$ cat config.mk
export PLATFORM = asap7
export DESIGN_NAME = csr_bus_arbiter_flat
export DESIGN_NICKNAME = d
export VERILOG_FILES = /design/src/rtl/csr_bus_arbiter_if.sv /design/src/rtl/csr_bus_arbiter.sv /design/src/flat_wrapper.sv
export SDC_FILE = /design/constraint.sdc
export NUM_CORES = 1
export LEC_CHECK = 0
export ABC_AREA = 1
export BUFFER_PORTS_ARGS = -buffer_cell BUFx4_ASAP7_75t_R
export CORE_ASPECT_RATIO = 2
export CORE_MARGIN = 1.2
export CORE_UTILIZATION = 35
export CORNER = TC
export CTS_BUF_LIST = BUFx4_ASAP7_75t_R BUFx8_ASAP7_75t_R BUFx16f_ASAP7_75t_R
export DETAILED_ROUTE_END_ITERATION = 7
export HOLD_SLACK_MARGIN = 15.0
export SLEW_MARGIN = 0
export SYNTH_ARGS = -nofsm -noshare
export SYNTH_HDL_FRONTEND = slang
export SYNTH_SLANG_ARGS = --single-unit
$ cat constraint.sdc
# times in ps, capacitances in fF
create_clock -name clk -period 740 [get_ports clk]
set_clock_uncertainty 5 [all_clocks]
set_input_delay 148 -clock clk [delete_from_list [all_inputs] [get_ports clk]]
set_output_delay 148 -clock clk [all_outputs]
set_load 1 [all_outputs]
$ cat src/rtl/csr_bus_arbiter_if.sv
// rtl/csr_bus_arbiter_if.sv - requester and register-map signal bundle for csr_bus_arbiter
// Requester side: req_valid, req_is_wr, req_addr, req_wr_data, req_wr_biten (packed per
//   requester, slice i = [i*W +: W]) in; req_done (one-hot pulse), req_err, req_rd_data out.
// Register-map side: bus_req (strobe), bus_req_is_wr, bus_addr, bus_wr_data, bus_wr_biten out;
//   bus_ready, bus_err, bus_rd_data, bus_stall_wr, bus_stall_rd in.
// master modport: the arbiter. slave modport: the requesters plus the register map.
interface csr_bus_arbiter_if #(
    parameter int NUM_REQ    = 2,
    parameter int DATA_WIDTH = 32,
    parameter int ADDR_WIDTH = 11
);
    logic [NUM_REQ-1:0]            req_valid;
    logic [NUM_REQ-1:0]            req_is_wr;
    logic [NUM_REQ*ADDR_WIDTH-1:0] req_addr;
    logic [NUM_REQ*DATA_WIDTH-1:0] req_wr_data;
    logic [NUM_REQ*DATA_WIDTH-1:0] req_wr_biten;
    logic [NUM_REQ-1:0]            req_done;
    logic                          req_err;
    logic [DATA_WIDTH-1:0]         req_rd_data;

    logic                          bus_req;
    logic                          bus_req_is_wr;
    logic [ADDR_WIDTH-1:0]         bus_addr;
    logic [DATA_WIDTH-1:0]         bus_wr_data;
    logic [DATA_WIDTH-1:0]         bus_wr_biten;
    logic                          bus_ready;
    logic                          bus_err;
    logic [DATA_WIDTH-1:0]         bus_rd_data;
    logic                          bus_stall_wr;
    logic                          bus_stall_rd;

    modport master (
        input  req_valid, req_is_wr, req_addr, req_wr_data, req_wr_biten,
        output req_done, req_err, req_rd_data,
        output bus_req, bus_req_is_wr, bus_addr, bus_wr_data, bus_wr_biten,
        input  bus_ready, bus_err, bus_rd_data, bus_stall_wr, bus_stall_rd
    );

    modport slave (
        output req_valid, req_is_wr, req_addr, req_wr_data, req_wr_biten,
        input  req_done, req_err, req_rd_data,
        input  bus_req, bus_req_is_wr, bus_addr, bus_wr_data, bus_wr_biten,
        output bus_ready, bus_err, bus_rd_data, bus_stall_wr, bus_stall_rd
    );
endinterface

$ cat src/rtl/csr_bus_arbiter.sv
// rtl/csr_bus_arbiter.sv - round-robin arbiter sharing one CSR register-map bus
// Ports: clk, rst (asynchronous, active-high); csr (csr_bus_arbiter_if.master) carrying the
//   requester commands/responses and the register-map request/response handshake.
// One access outstanding at a time; grant held until bus_ready. Optional bus_ready timeout
//   enabled by defining CSR_ARB_TIMEOUT_EN (limit set by TIMEOUT_CYCLES).
module csr_bus_arbiter #(
    parameter int NUM_REQ        = 2,
    parameter int DATA_WIDTH     = 32,
    parameter int ADDR_WIDTH     = 11,
    parameter int TIMEOUT_CYCLES = 255
) (
    input  logic              clk,
    input  logic              rst,
    csr_bus_arbiter_if.master csr
);
    localparam int IDX_W = $clog2(NUM_REQ);

    if (NUM_REQ < 2 || NUM_REQ > 8 || TIMEOUT_CYCLES < 1 || TIMEOUT_CYCLES > 65535) begin : g_bad_cfg
        $error("csr_bus_arbiter: parameter out of range");
    end

    typedef enum logic [1:0] {IDLE, ISSUE, WAIT} state_t;

    state_t                  state_q, state_d;
    logic [IDX_W-1:0]        rr_ptr_q, rr_ptr_d;
    logic [IDX_W-1:0]        grant_q, grant_d;
    logic                    bus_req_is_wr_q, bus_req_is_wr_d;
    logic [ADDR_WIDTH-1:0]   bus_addr_q, bus_addr_d;
    logic [DATA_WIDTH-1:0]   bus_wr_data_q, bus_wr_data_d;
    logic [DATA_WIDTH-1:0]   bus_wr_biten_q, bus_wr_biten_d;
    logic [NUM_REQ-1:0]      req_done_q, req_done_d;
    logic                    req_err_q, req_err_d;
    logic [DATA_WIDTH-1:0]   req_rd_data_q, req_rd_data_d;
`ifdef CSR_ARB_TIMEOUT_EN
    logic [15:0]             tmo_cnt_q, tmo_cnt_d;
`endif

    logic [NUM_REQ-1:0]      eligible;
    logic                    win_found;
    logic [IDX_W-1:0]        win_idx;
    int                      cand;
    logic                    stalled;
    logic                    issue;
    logic                    finish;
    logic                    fin_err;
    logic [DATA_WIDTH-1:0]   fin_data;
    logic [DATA_WIDTH-1:0]   rsp_data;

    // Winner search: scan from the farthest candidate back to rr_ptr so the
    // last hit is the first valid index at or after rr_ptr, cyclically.
    always_comb begin
        eligible  = csr.req_valid & ~req_done_q;  // requester finishing this cycle is masked
        cand      = 0;
        win_found = 1'b0;
        win_idx   = '0;
        for (int k = NUM_REQ - 1; k >= 0; k--) begin
            cand = int'(rr_ptr_q) + k;
            if (cand >= NUM_REQ) cand = cand - NUM_REQ;
            if (eligible[IDX_W'(cand)]) begin
                win_found = 1'b1;
                win_idx   = IDX_W'(cand);
            end
        end
    end

    assign stalled  = bus_req_is_wr_q ? csr.bus_stall_wr : csr.bus_stall_rd;
    assign issue    = (state_q == ISSUE) && !stalled;
    assign rsp_data = bus_req_is_wr_q ? '0 : csr.bus_rd_data;

    always_comb begin
        state_d         = state_q;
        rr_ptr_d        = rr_ptr_q;
        grant_d         = grant_q;
        bus_req_is_wr_d = bus_req_is_wr_q;
        bus_addr_d      = bus_addr_q;
        bus_wr_data_d   = bus_wr_data_q;
        bus_wr_biten_d  = bus_wr_biten_q;
        req_done_d      = '0;
        req_err_d       = 1'b0;
        req_rd_data_d   = '0;
        finish          = 1'b0;
        fin_err         = 1'b0;
        fin_data        = '0;
`ifdef CSR_ARB_TIMEOUT_EN
        tmo_cnt_d       = tmo_cnt_q;
`endif
        case (state_q)
            IDLE: begin
                if (win_found) begin
                    state_d         = ISSUE;
                    grant_d         = win_idx;
                    bus_req_is_wr_d = csr.req_is_wr[win_idx];
                    bus_addr_d      = csr.req_addr[int'(win_idx)*ADDR_WIDTH +: ADDR_WIDTH];
                    bus_wr_data_d   = csr.req_wr_data[int'(win_idx)*DATA_WIDTH +: DATA_WIDTH];
                    bus_wr_biten_d  = csr.req_wr_biten[int'(win_idx)*DATA_WIDTH +: DATA_WIDTH];
                end
            end
            ISSUE: begin
                // bus_ready is only honoured once the strobe actually goes out.
                if (issue) begin
                    if (csr.bus_ready) begin
                        finish   = 1'b1;
                        fin_err  = csr.bus_err;
                        fin_data = rsp_data;
                    end else begin
                        state_d = WAIT;
`ifdef CSR_ARB_TIMEOUT_EN
                        tmo_cnt_d = 16'd1;
                        if (TIMEOUT_CYCLES == 1) begin
                            finish  = 1'b1;
                            fin_err = 1'b1;
                        end
`endif
                    end
                end
            end
            WAIT: begin
                if (csr.bus_ready) begin
                    finish   = 1'b1;
                    fin_err  = csr.bus_err;
                    fin_data = rsp_data;
                end
`ifdef CSR_ARB_TIMEOUT_EN
                // tmo_cnt_q counts cycles elapsed since bus_req.
                else if (tmo_cnt_q == 16'(TIMEOUT_CYCLES - 1)) begin
                    finish  = 1'b1;
                    fin_err = 1'b1;
                end else begin
                    tmo_cnt_d = tmo_cnt_q + 16'd1;
                end
`endif
            end
            default: state_d = IDLE;
        endcase

        if (finish) begin
            state_d       = IDLE;
            req_done_d    = NUM_REQ'(1) << grant_q;
            req_err_d     = fin_err;
            req_rd_data_d = fin_data;
            rr_ptr_d      = (grant_q == IDX_W'(NUM_REQ - 1)) ? '0 : grant_q + 1'b1;
        end
    end

    always_ff @(posedge clk or posedge rst) begin
        if (rst) begin
            state_q         <= IDLE;
            rr_ptr_q        <= '0;
            grant_q         <= '0;
            bus_req_is_wr_q <= 1'b0;
            bus_addr_q      <= '0;
            bus_wr_data_q   <= '0;
            bus_wr_biten_q  <= '0;
            req_done_q      <= '0;
            req_err_q       <= 1'b0;
            req_rd_data_q   <= '0;
`ifdef CSR_ARB_TIMEOUT_EN
            tmo_cnt_q       <= '0;
`endif
        end else begin
            state_q         <= state_d;
            rr_ptr_q        <= rr_ptr_d;
            grant_q         <= grant_d;
            bus_req_is_wr_q <= bus_req_is_wr_d;
            bus_addr_q      <= bus_addr_d;
            bus_wr_data_q   <= bus_wr_data_d;
            bus_wr_biten_q  <= bus_wr_biten_d;
            req_done_q      <= req_done_d;
            req_err_q       <= req_err_d;
            req_rd_data_q   <= req_rd_data_d;
`ifdef CSR_ARB_TIMEOUT_EN
            tmo_cnt_q       <= tmo_cnt_d;
`endif
        end
    end

    assign csr.bus_req       = issue;
    assign csr.bus_req_is_wr = bus_req_is_wr_q;
    assign csr.bus_addr      = bus_addr_q;
    assign csr.bus_wr_data   = bus_wr_data_q;
    assign csr.bus_wr_biten  = bus_wr_biten_q;
    assign csr.req_done      = req_done_q;
    assign csr.req_err       = req_err_q;
    assign csr.req_rd_data   = req_rd_data_q;
endmodule

$ cat src/flat_wrapper.sv
// flat-port wrapper written by rule: the top's interface ports become plain ports
module csr_bus_arbiter_flat 
#(
    parameter int NUM_REQ        = 2,
    parameter int DATA_WIDTH     = 32,
    parameter int ADDR_WIDTH     = 11,
    parameter int TIMEOUT_CYCLES = 255
)
  (clk, rst, csr_req_valid, csr_req_is_wr, csr_req_addr, csr_req_wr_data, csr_req_wr_biten, csr_req_done, csr_req_err, csr_req_rd_data, csr_bus_req, csr_bus_req_is_wr, csr_bus_addr, csr_bus_wr_data, csr_bus_wr_biten, csr_bus_ready, csr_bus_err, csr_bus_rd_data, csr_bus_stall_wr, csr_bus_stall_rd);
  csr_bus_arbiter_if #(.NUM_REQ(NUM_REQ), .DATA_WIDTH(DATA_WIDTH), .ADDR_WIDTH(ADDR_WIDTH)) csr_i ();
  input  logic clk;
  input  logic rst;
  input wire logic [$bits(csr_i.req_valid)-1:0] csr_req_valid;
  input wire logic [$bits(csr_i.req_is_wr)-1:0] csr_req_is_wr;
  input wire logic [$bits(csr_i.req_addr)-1:0] csr_req_addr;
  input wire logic [$bits(csr_i.req_wr_data)-1:0] csr_req_wr_data;
  input wire logic [$bits(csr_i.req_wr_biten)-1:0] csr_req_wr_biten;
  output wire logic [$bits(csr_i.req_done)-1:0] csr_req_done;
  output wire logic [$bits(csr_i.req_err)-1:0] csr_req_err;
  output wire logic [$bits(csr_i.req_rd_data)-1:0] csr_req_rd_data;
  output wire logic [$bits(csr_i.bus_req)-1:0] csr_bus_req;
  output wire logic [$bits(csr_i.bus_req_is_wr)-1:0] csr_bus_req_is_wr;
  output wire logic [$bits(csr_i.bus_addr)-1:0] csr_bus_addr;
  output wire logic [$bits(csr_i.bus_wr_data)-1:0] csr_bus_wr_data;
  output wire logic [$bits(csr_i.bus_wr_biten)-1:0] csr_bus_wr_biten;
  input wire logic [$bits(csr_i.bus_ready)-1:0] csr_bus_ready;
  input wire logic [$bits(csr_i.bus_err)-1:0] csr_bus_err;
  input wire logic [$bits(csr_i.bus_rd_data)-1:0] csr_bus_rd_data;
  input wire logic [$bits(csr_i.bus_stall_wr)-1:0] csr_bus_stall_wr;
  input wire logic [$bits(csr_i.bus_stall_rd)-1:0] csr_bus_stall_rd;
  assign csr_i.req_valid = csr_req_valid;
  assign csr_i.req_is_wr = csr_req_is_wr;
  assign csr_i.req_addr = csr_req_addr;
  assign csr_i.req_wr_data = csr_req_wr_data;
  assign csr_i.req_wr_biten = csr_req_wr_biten;
  assign csr_req_done = csr_i.req_done;
  assign csr_req_err = csr_i.req_err;
  assign csr_req_rd_data = csr_i.req_rd_data;
  assign csr_bus_req = csr_i.bus_req;
  assign csr_bus_req_is_wr = csr_i.bus_req_is_wr;
  assign csr_bus_addr = csr_i.bus_addr;
  assign csr_bus_wr_data = csr_i.bus_wr_data;
  assign csr_bus_wr_biten = csr_i.bus_wr_biten;
  assign csr_i.bus_ready = csr_bus_ready;
  assign csr_i.bus_err = csr_bus_err;
  assign csr_i.bus_rd_data = csr_bus_rd_data;
  assign csr_i.bus_stall_wr = csr_bus_stall_wr;
  assign csr_i.bus_stall_rd = csr_bus_stall_rd;
  csr_bus_arbiter #(.NUM_REQ(NUM_REQ), .DATA_WIDTH(DATA_WIDTH), .ADDR_WIDTH(ADDR_WIDTH), .TIMEOUT_CYCLES(TIMEOUT_CYCLES)) u_core (.clk(clk), .rst(rst), .csr(csr_i));
endmodule
# Yosys cells after proc, flatten, opt, wreduce, memory -nomap -nowiden
# Cells that the tools add are included.
# op_classes
eq_ne,6
n_addsub,4
shifts,4
div,0
n_lt_le_gt_ge,5
mux,32
multipliers,1
reduce_logical,5
n_bitwise,2
# op_table
op,count
$mux 32,4
$shiftx 64x7->32,2
$pmux 32 s2,1
$shiftx 22x32->11,1
$mux 1,19
$mux 2,5
$lt 1x3->1 const B,2
$ne 3x2->1 const B,2
$pmux 2 s3,1
$mul 1x4->5 const B,1
$pmux 1 s2,2
$reduce_and 4->1,1
$ne 3x1->1 const B,1
$add 1x1->2 const B,1
$eq 2x1->1 const B,1
$eq 2x2->1 const B,1
$ge 1x2->1 const B,1
$ge 2x2->1 const B,1
$logic_not 2->1,1
$lt 1x2->1 const B,1
$ne 2x1->1 const B,1
$reduce_and 2->1,1
$shl 1x1->2 const A,1
$sub 1x1->1 const B,2
other kinds (5),5
# word_totals
in_bits,192
latch_bits,0
romBits,0
ram_bits,0
regBits,115
output_inout_bits,112
word_cells,69
n_memories,0

# Longest topological paths before layout
# depth
word_depth,11
mapped_depth,7
ltp_nobuf,6

# Least setup slack after synthesis
# OpenSTA, ideal clock, no wires.
# synth_timing
path_kind,input -> output
start,input csr_bus_stall_wr
end,output csr_bus_req
path_slack_ps,400.6
t_required_ps,587.0
cell_stages,3
t_arrival_ps,186.4
path_buffers,0
cell_sequence,NOR2x1 OAI21x1 INVx1
# synth_via
elab_chain_len,3
# synth_rtl
element,line_no,rtl
"start, declared",flat_wrapper.sv:29,input wire logic [$bits(csr_i.bus_stall_wr)-1:0] csr_bus_stall_wr;
$mux 1,csr_bus_arbiter.sv:66,assign stalled = bus_req_is_wr_q ? csr.bus_stall_wr : csr.bus_stall_rd;
$logic_not 1->1,csr_bus_arbiter.sv:67,assign issue = (state_q == ISSUE) && !stalled;
$logic_and 1x1->1,csr_bus_arbiter.sv:67,
"end, declared",flat_wrapper.sv:21,output wire logic [$bits(csr_i.bus_req)-1:0] csr_bus_req;
# Every way passes these cells.

# Worst setup path in the final report
# layout_timing
start,"register u_core.bus_req_is_wr_q, in the netlist u_core.csr.bus_req_is_wr"
end,output csr_bus_req
# layout_via
elab_chain_len,3
# layout_rtl
element,line_no,rtl
"start, declared",csr_bus_arbiter.sv:27,"logic bus_req_is_wr_q, bus_req_is_wr_d;"
"start signal, assigned",csr_bus_arbiter.sv:164,bus_req_is_wr_q <= bus_req_is_wr_d;
$mux 1,csr_bus_arbiter.sv:66,
$logic_not 1->1,csr_bus_arbiter.sv:67,
$logic_and 1x1->1,csr_bus_arbiter.sv:67,
# Every way passes these cells.

==> impl_results.md <==
- Status: complete, no violations
- Drt via density: 5.59
- Synth top area share: 0.475
- Vias in the first global route: 6828
- M2 usage: 0.159
- # rows: 84
- M3 GRT Util: 0.170
- MaxCap Viol Count: 0
- Worst EP arrival: 250 ps
- CTS tree: done
- Crit Path Category: reg2out
- TritonRoute pass-1 iters: 3
- First-pass GRT wire length: 3850 µm
- ANT cells: 0
- Synth Register Bits: 115
- Post-CTS resize count: 0
- Commonest non-fill, non-tap cell in the layout: BUFx4
- Final WL: 2540 µm
- Worst Path Required: 587 ps
- Global-route usage over all layers: 0.0901
- Area contributors post-synth: DFFASRHQNx1 47%, OAI21x1 20%, NOR2x1 11%, NAND2x1 11%, INVx1 5.7%
- Fin crit period: 403 ps
- Pre-CTS setup slack: 310 ps
- Post-Syn Area: 91.8 µm²
- CP Max Fanout: 5
- Chip height: 25.3 µm
- HP Class: reg2reg
- CTS clock-pin slew for the worst setup and hold paths: 12 ps
- Commonest non-fill, non-tap cells in the layout: 302 x BUFx4, 155 x OAI21x1, 119 x INVx1
- Final period util: 0.545
- Pwr per Cell Area: 8050 mW/mm²
- Max Slew Vio Count: 0
- Total number of vias: 6999
- Core area: 258 µm²
- Final hold viol count: 0
- Mean post-synth cell area: 0.137 µm²
- GRT Residual Overflow: 0
- CP Launch Type: flip-flop
- P_leak: 101 nW
- DRC Markers: 0
- RSZ-0062 raised after global routing: no
- Hold Buf Count CTS: 0
- Number of buffers created by CTS: 17
- Placer Congestion: 0.564
- Max Freq: 2.48 GHz
- FF-to-FF path depth: 5
- Die footprint: 351 µm²
- # H-tree levels: 4
- Most Crowded Layer GR: M3
- Worst Tran Pin Value: 243 ps
- Wirelength per Cell: 2.03 µm
- Die W: 13.9 µm
- Min Hold Slack: 64.8 ps
- Final worst setup slack: 337 ps
- Area Overhead vs Synth: 48.9%
- Clock sinks: 115
- Clk Latency, worst-skew pair: 80 ps
- IO Pins: 304
- Postcts setup bufs: 0
- Endpoint type of the worst setup path: output pin
- Setup TNS Final: 0 ps
- Distinct cells, synth: 17
- Iteration-0 DRC Markers: 57
- Mapped Cells: 671
- Slew HR: 0.239
- Pin count of the biggest net entering global routing: 79
- Nets: 1262
- Hold Crit Depth: 1
- Register area share after synthesis: 0.475
- Root Buffer: BUFx8
- Total Power: 1.10 mW
- Yosys top cell by area: DFFASRHQNx1
- Hpwl dp: 1940 µm
- Worst ir drop on vdd: 3.34 mV
- Number of fillers in the final layout: 1443
- Starting Density: 0.355
- CTS max path bufs: 2
- M4 GRT Util: 0.0581
- # setup viols final: 0
- Share of cells above drive strength 1: 0.319
- Detail Route Antenna Nets: 0
- IO Port Bufs: 302
- Synth warnings: 1
-- cell type report --
cell class | instances | area, µm² | area share
Clock buffer | 20 | 5.83 | 0.0426
Clock inverter | 12 | 1.59 | 0.0116
Inverter | 123 | 5.48 | 0.0401
Multi-Input combinational cell | 391 | 38.8 | 0.284
Sequential cell | 115 | 43.6 | 0.319
Tap cell | 168 | 4.90 | 0.0358
Tie cell | 115 | 5.03 | 0.0368
Timing Repair Buffer | 307 | 31.6 | 0.231
-- critical path, cell delays in order, from the launching register on --
cell and delay [ps]:
DFFASRHQNx1 77, INVx2 22, NOR2x1 14, OAI21x1 18
INVx1 10, BUFx4 27
-- cell families (layout without fill, tap and decap cells) --
logic type | Yosys count | count (layout) | synth area share
buffers and inverters | 164 | 462 | 0.102
and+or+nand+nor | 232 | 232 | 0.221
AOI/OAI and AO/OA | 159 | 159 | 0.201
other | 1 | 115 | 0.000476
DFF | 115 | 115 | 0.475
-- cell usage after synthesis --
library cell,n
AND2x2,2
OAI21x1,155
INVx4,1
OA21x2,1
INVx1,120
AOI21x1,2
DFFASRHQNx1,115
TIEHIx1,1
BUFx4f,1
NAND2x1,111
BUFx3,12
BUFx2,18
AND4x1,1
INVx2,2
BUFx6f,10
NOR2x1,118
AO21x1,1
-- stage by stage --
step	area, µm²	std cells	util
after floorplan	96.8	785	-
after global placement	129	1219	0.501
after detailed placement	129	1219	0.501
after CTS	137	1251	0.529
after global routing	137	1251	0.529
final	137	1251	0.529
-- state kept, by name, summed over array words and instances, names as in the netlist --
name                      cells
u_core.csr.bus_addr          11
u_core.csr.bus_req_is_wr      1
u_core.csr.bus_wr_biten      32
u_core.csr.bus_wr_data       32
u_core.csr.req_done           2
u_core.csr.req_err            1
u_core.csr.req_rd_data       32
u_core.grant_q                1
u_core.rr_ptr_q               1
u_core.state_q                2
-- metal layers --
metal	part of all wire	wire, µm
M5	0.10	255
M3	0.46	1170
M7	0	0
M4	0.13	341
M6	0	0
M2	0.30	773
-- power by group --
| part | switching (mW) | internal, mW | total (mW) |
|---|---|---|---|
| Sequential | 0.0215 | 0.254 | 0.275 |
| Clock | 0.100 | 0.175 | 0.275 |
| Combinational | 0.317 | 0.233 | 0.550 |
-- final timing paths --
check / from / endpoint / slack [ps]
worst max-delay path: u_core.csr.bus_req_is_wr$_DFFE_PP0P_ / csr_bus_req / 337
worst max register to register: u_core.csr.req_done[0]$_DFF_PP0_ / u_core.csr.bus_wr_data[14]$_DFFE_PP0P_ / 411
worst min register to register: u_core.grant_q$_DFFE_PP0P_ / u_core.csr.req_done[1]$_DFF_PP0_ / 65
max in group asynchronous: rst / u_core.csr.bus_wr_data[20]$_DFFE_PP0P_ / 468
min in group asynchronous: rst / u_core.csr.req_rd_data[7]$_DFF_PP0_ / 106
worst min-delay path: u_core.grant_q$_DFFE_PP0P_ / u_core.csr.req_done[1]$_DFF_PP0_ / 65
No activity file was read; power rests on OpenSTA's default activity.
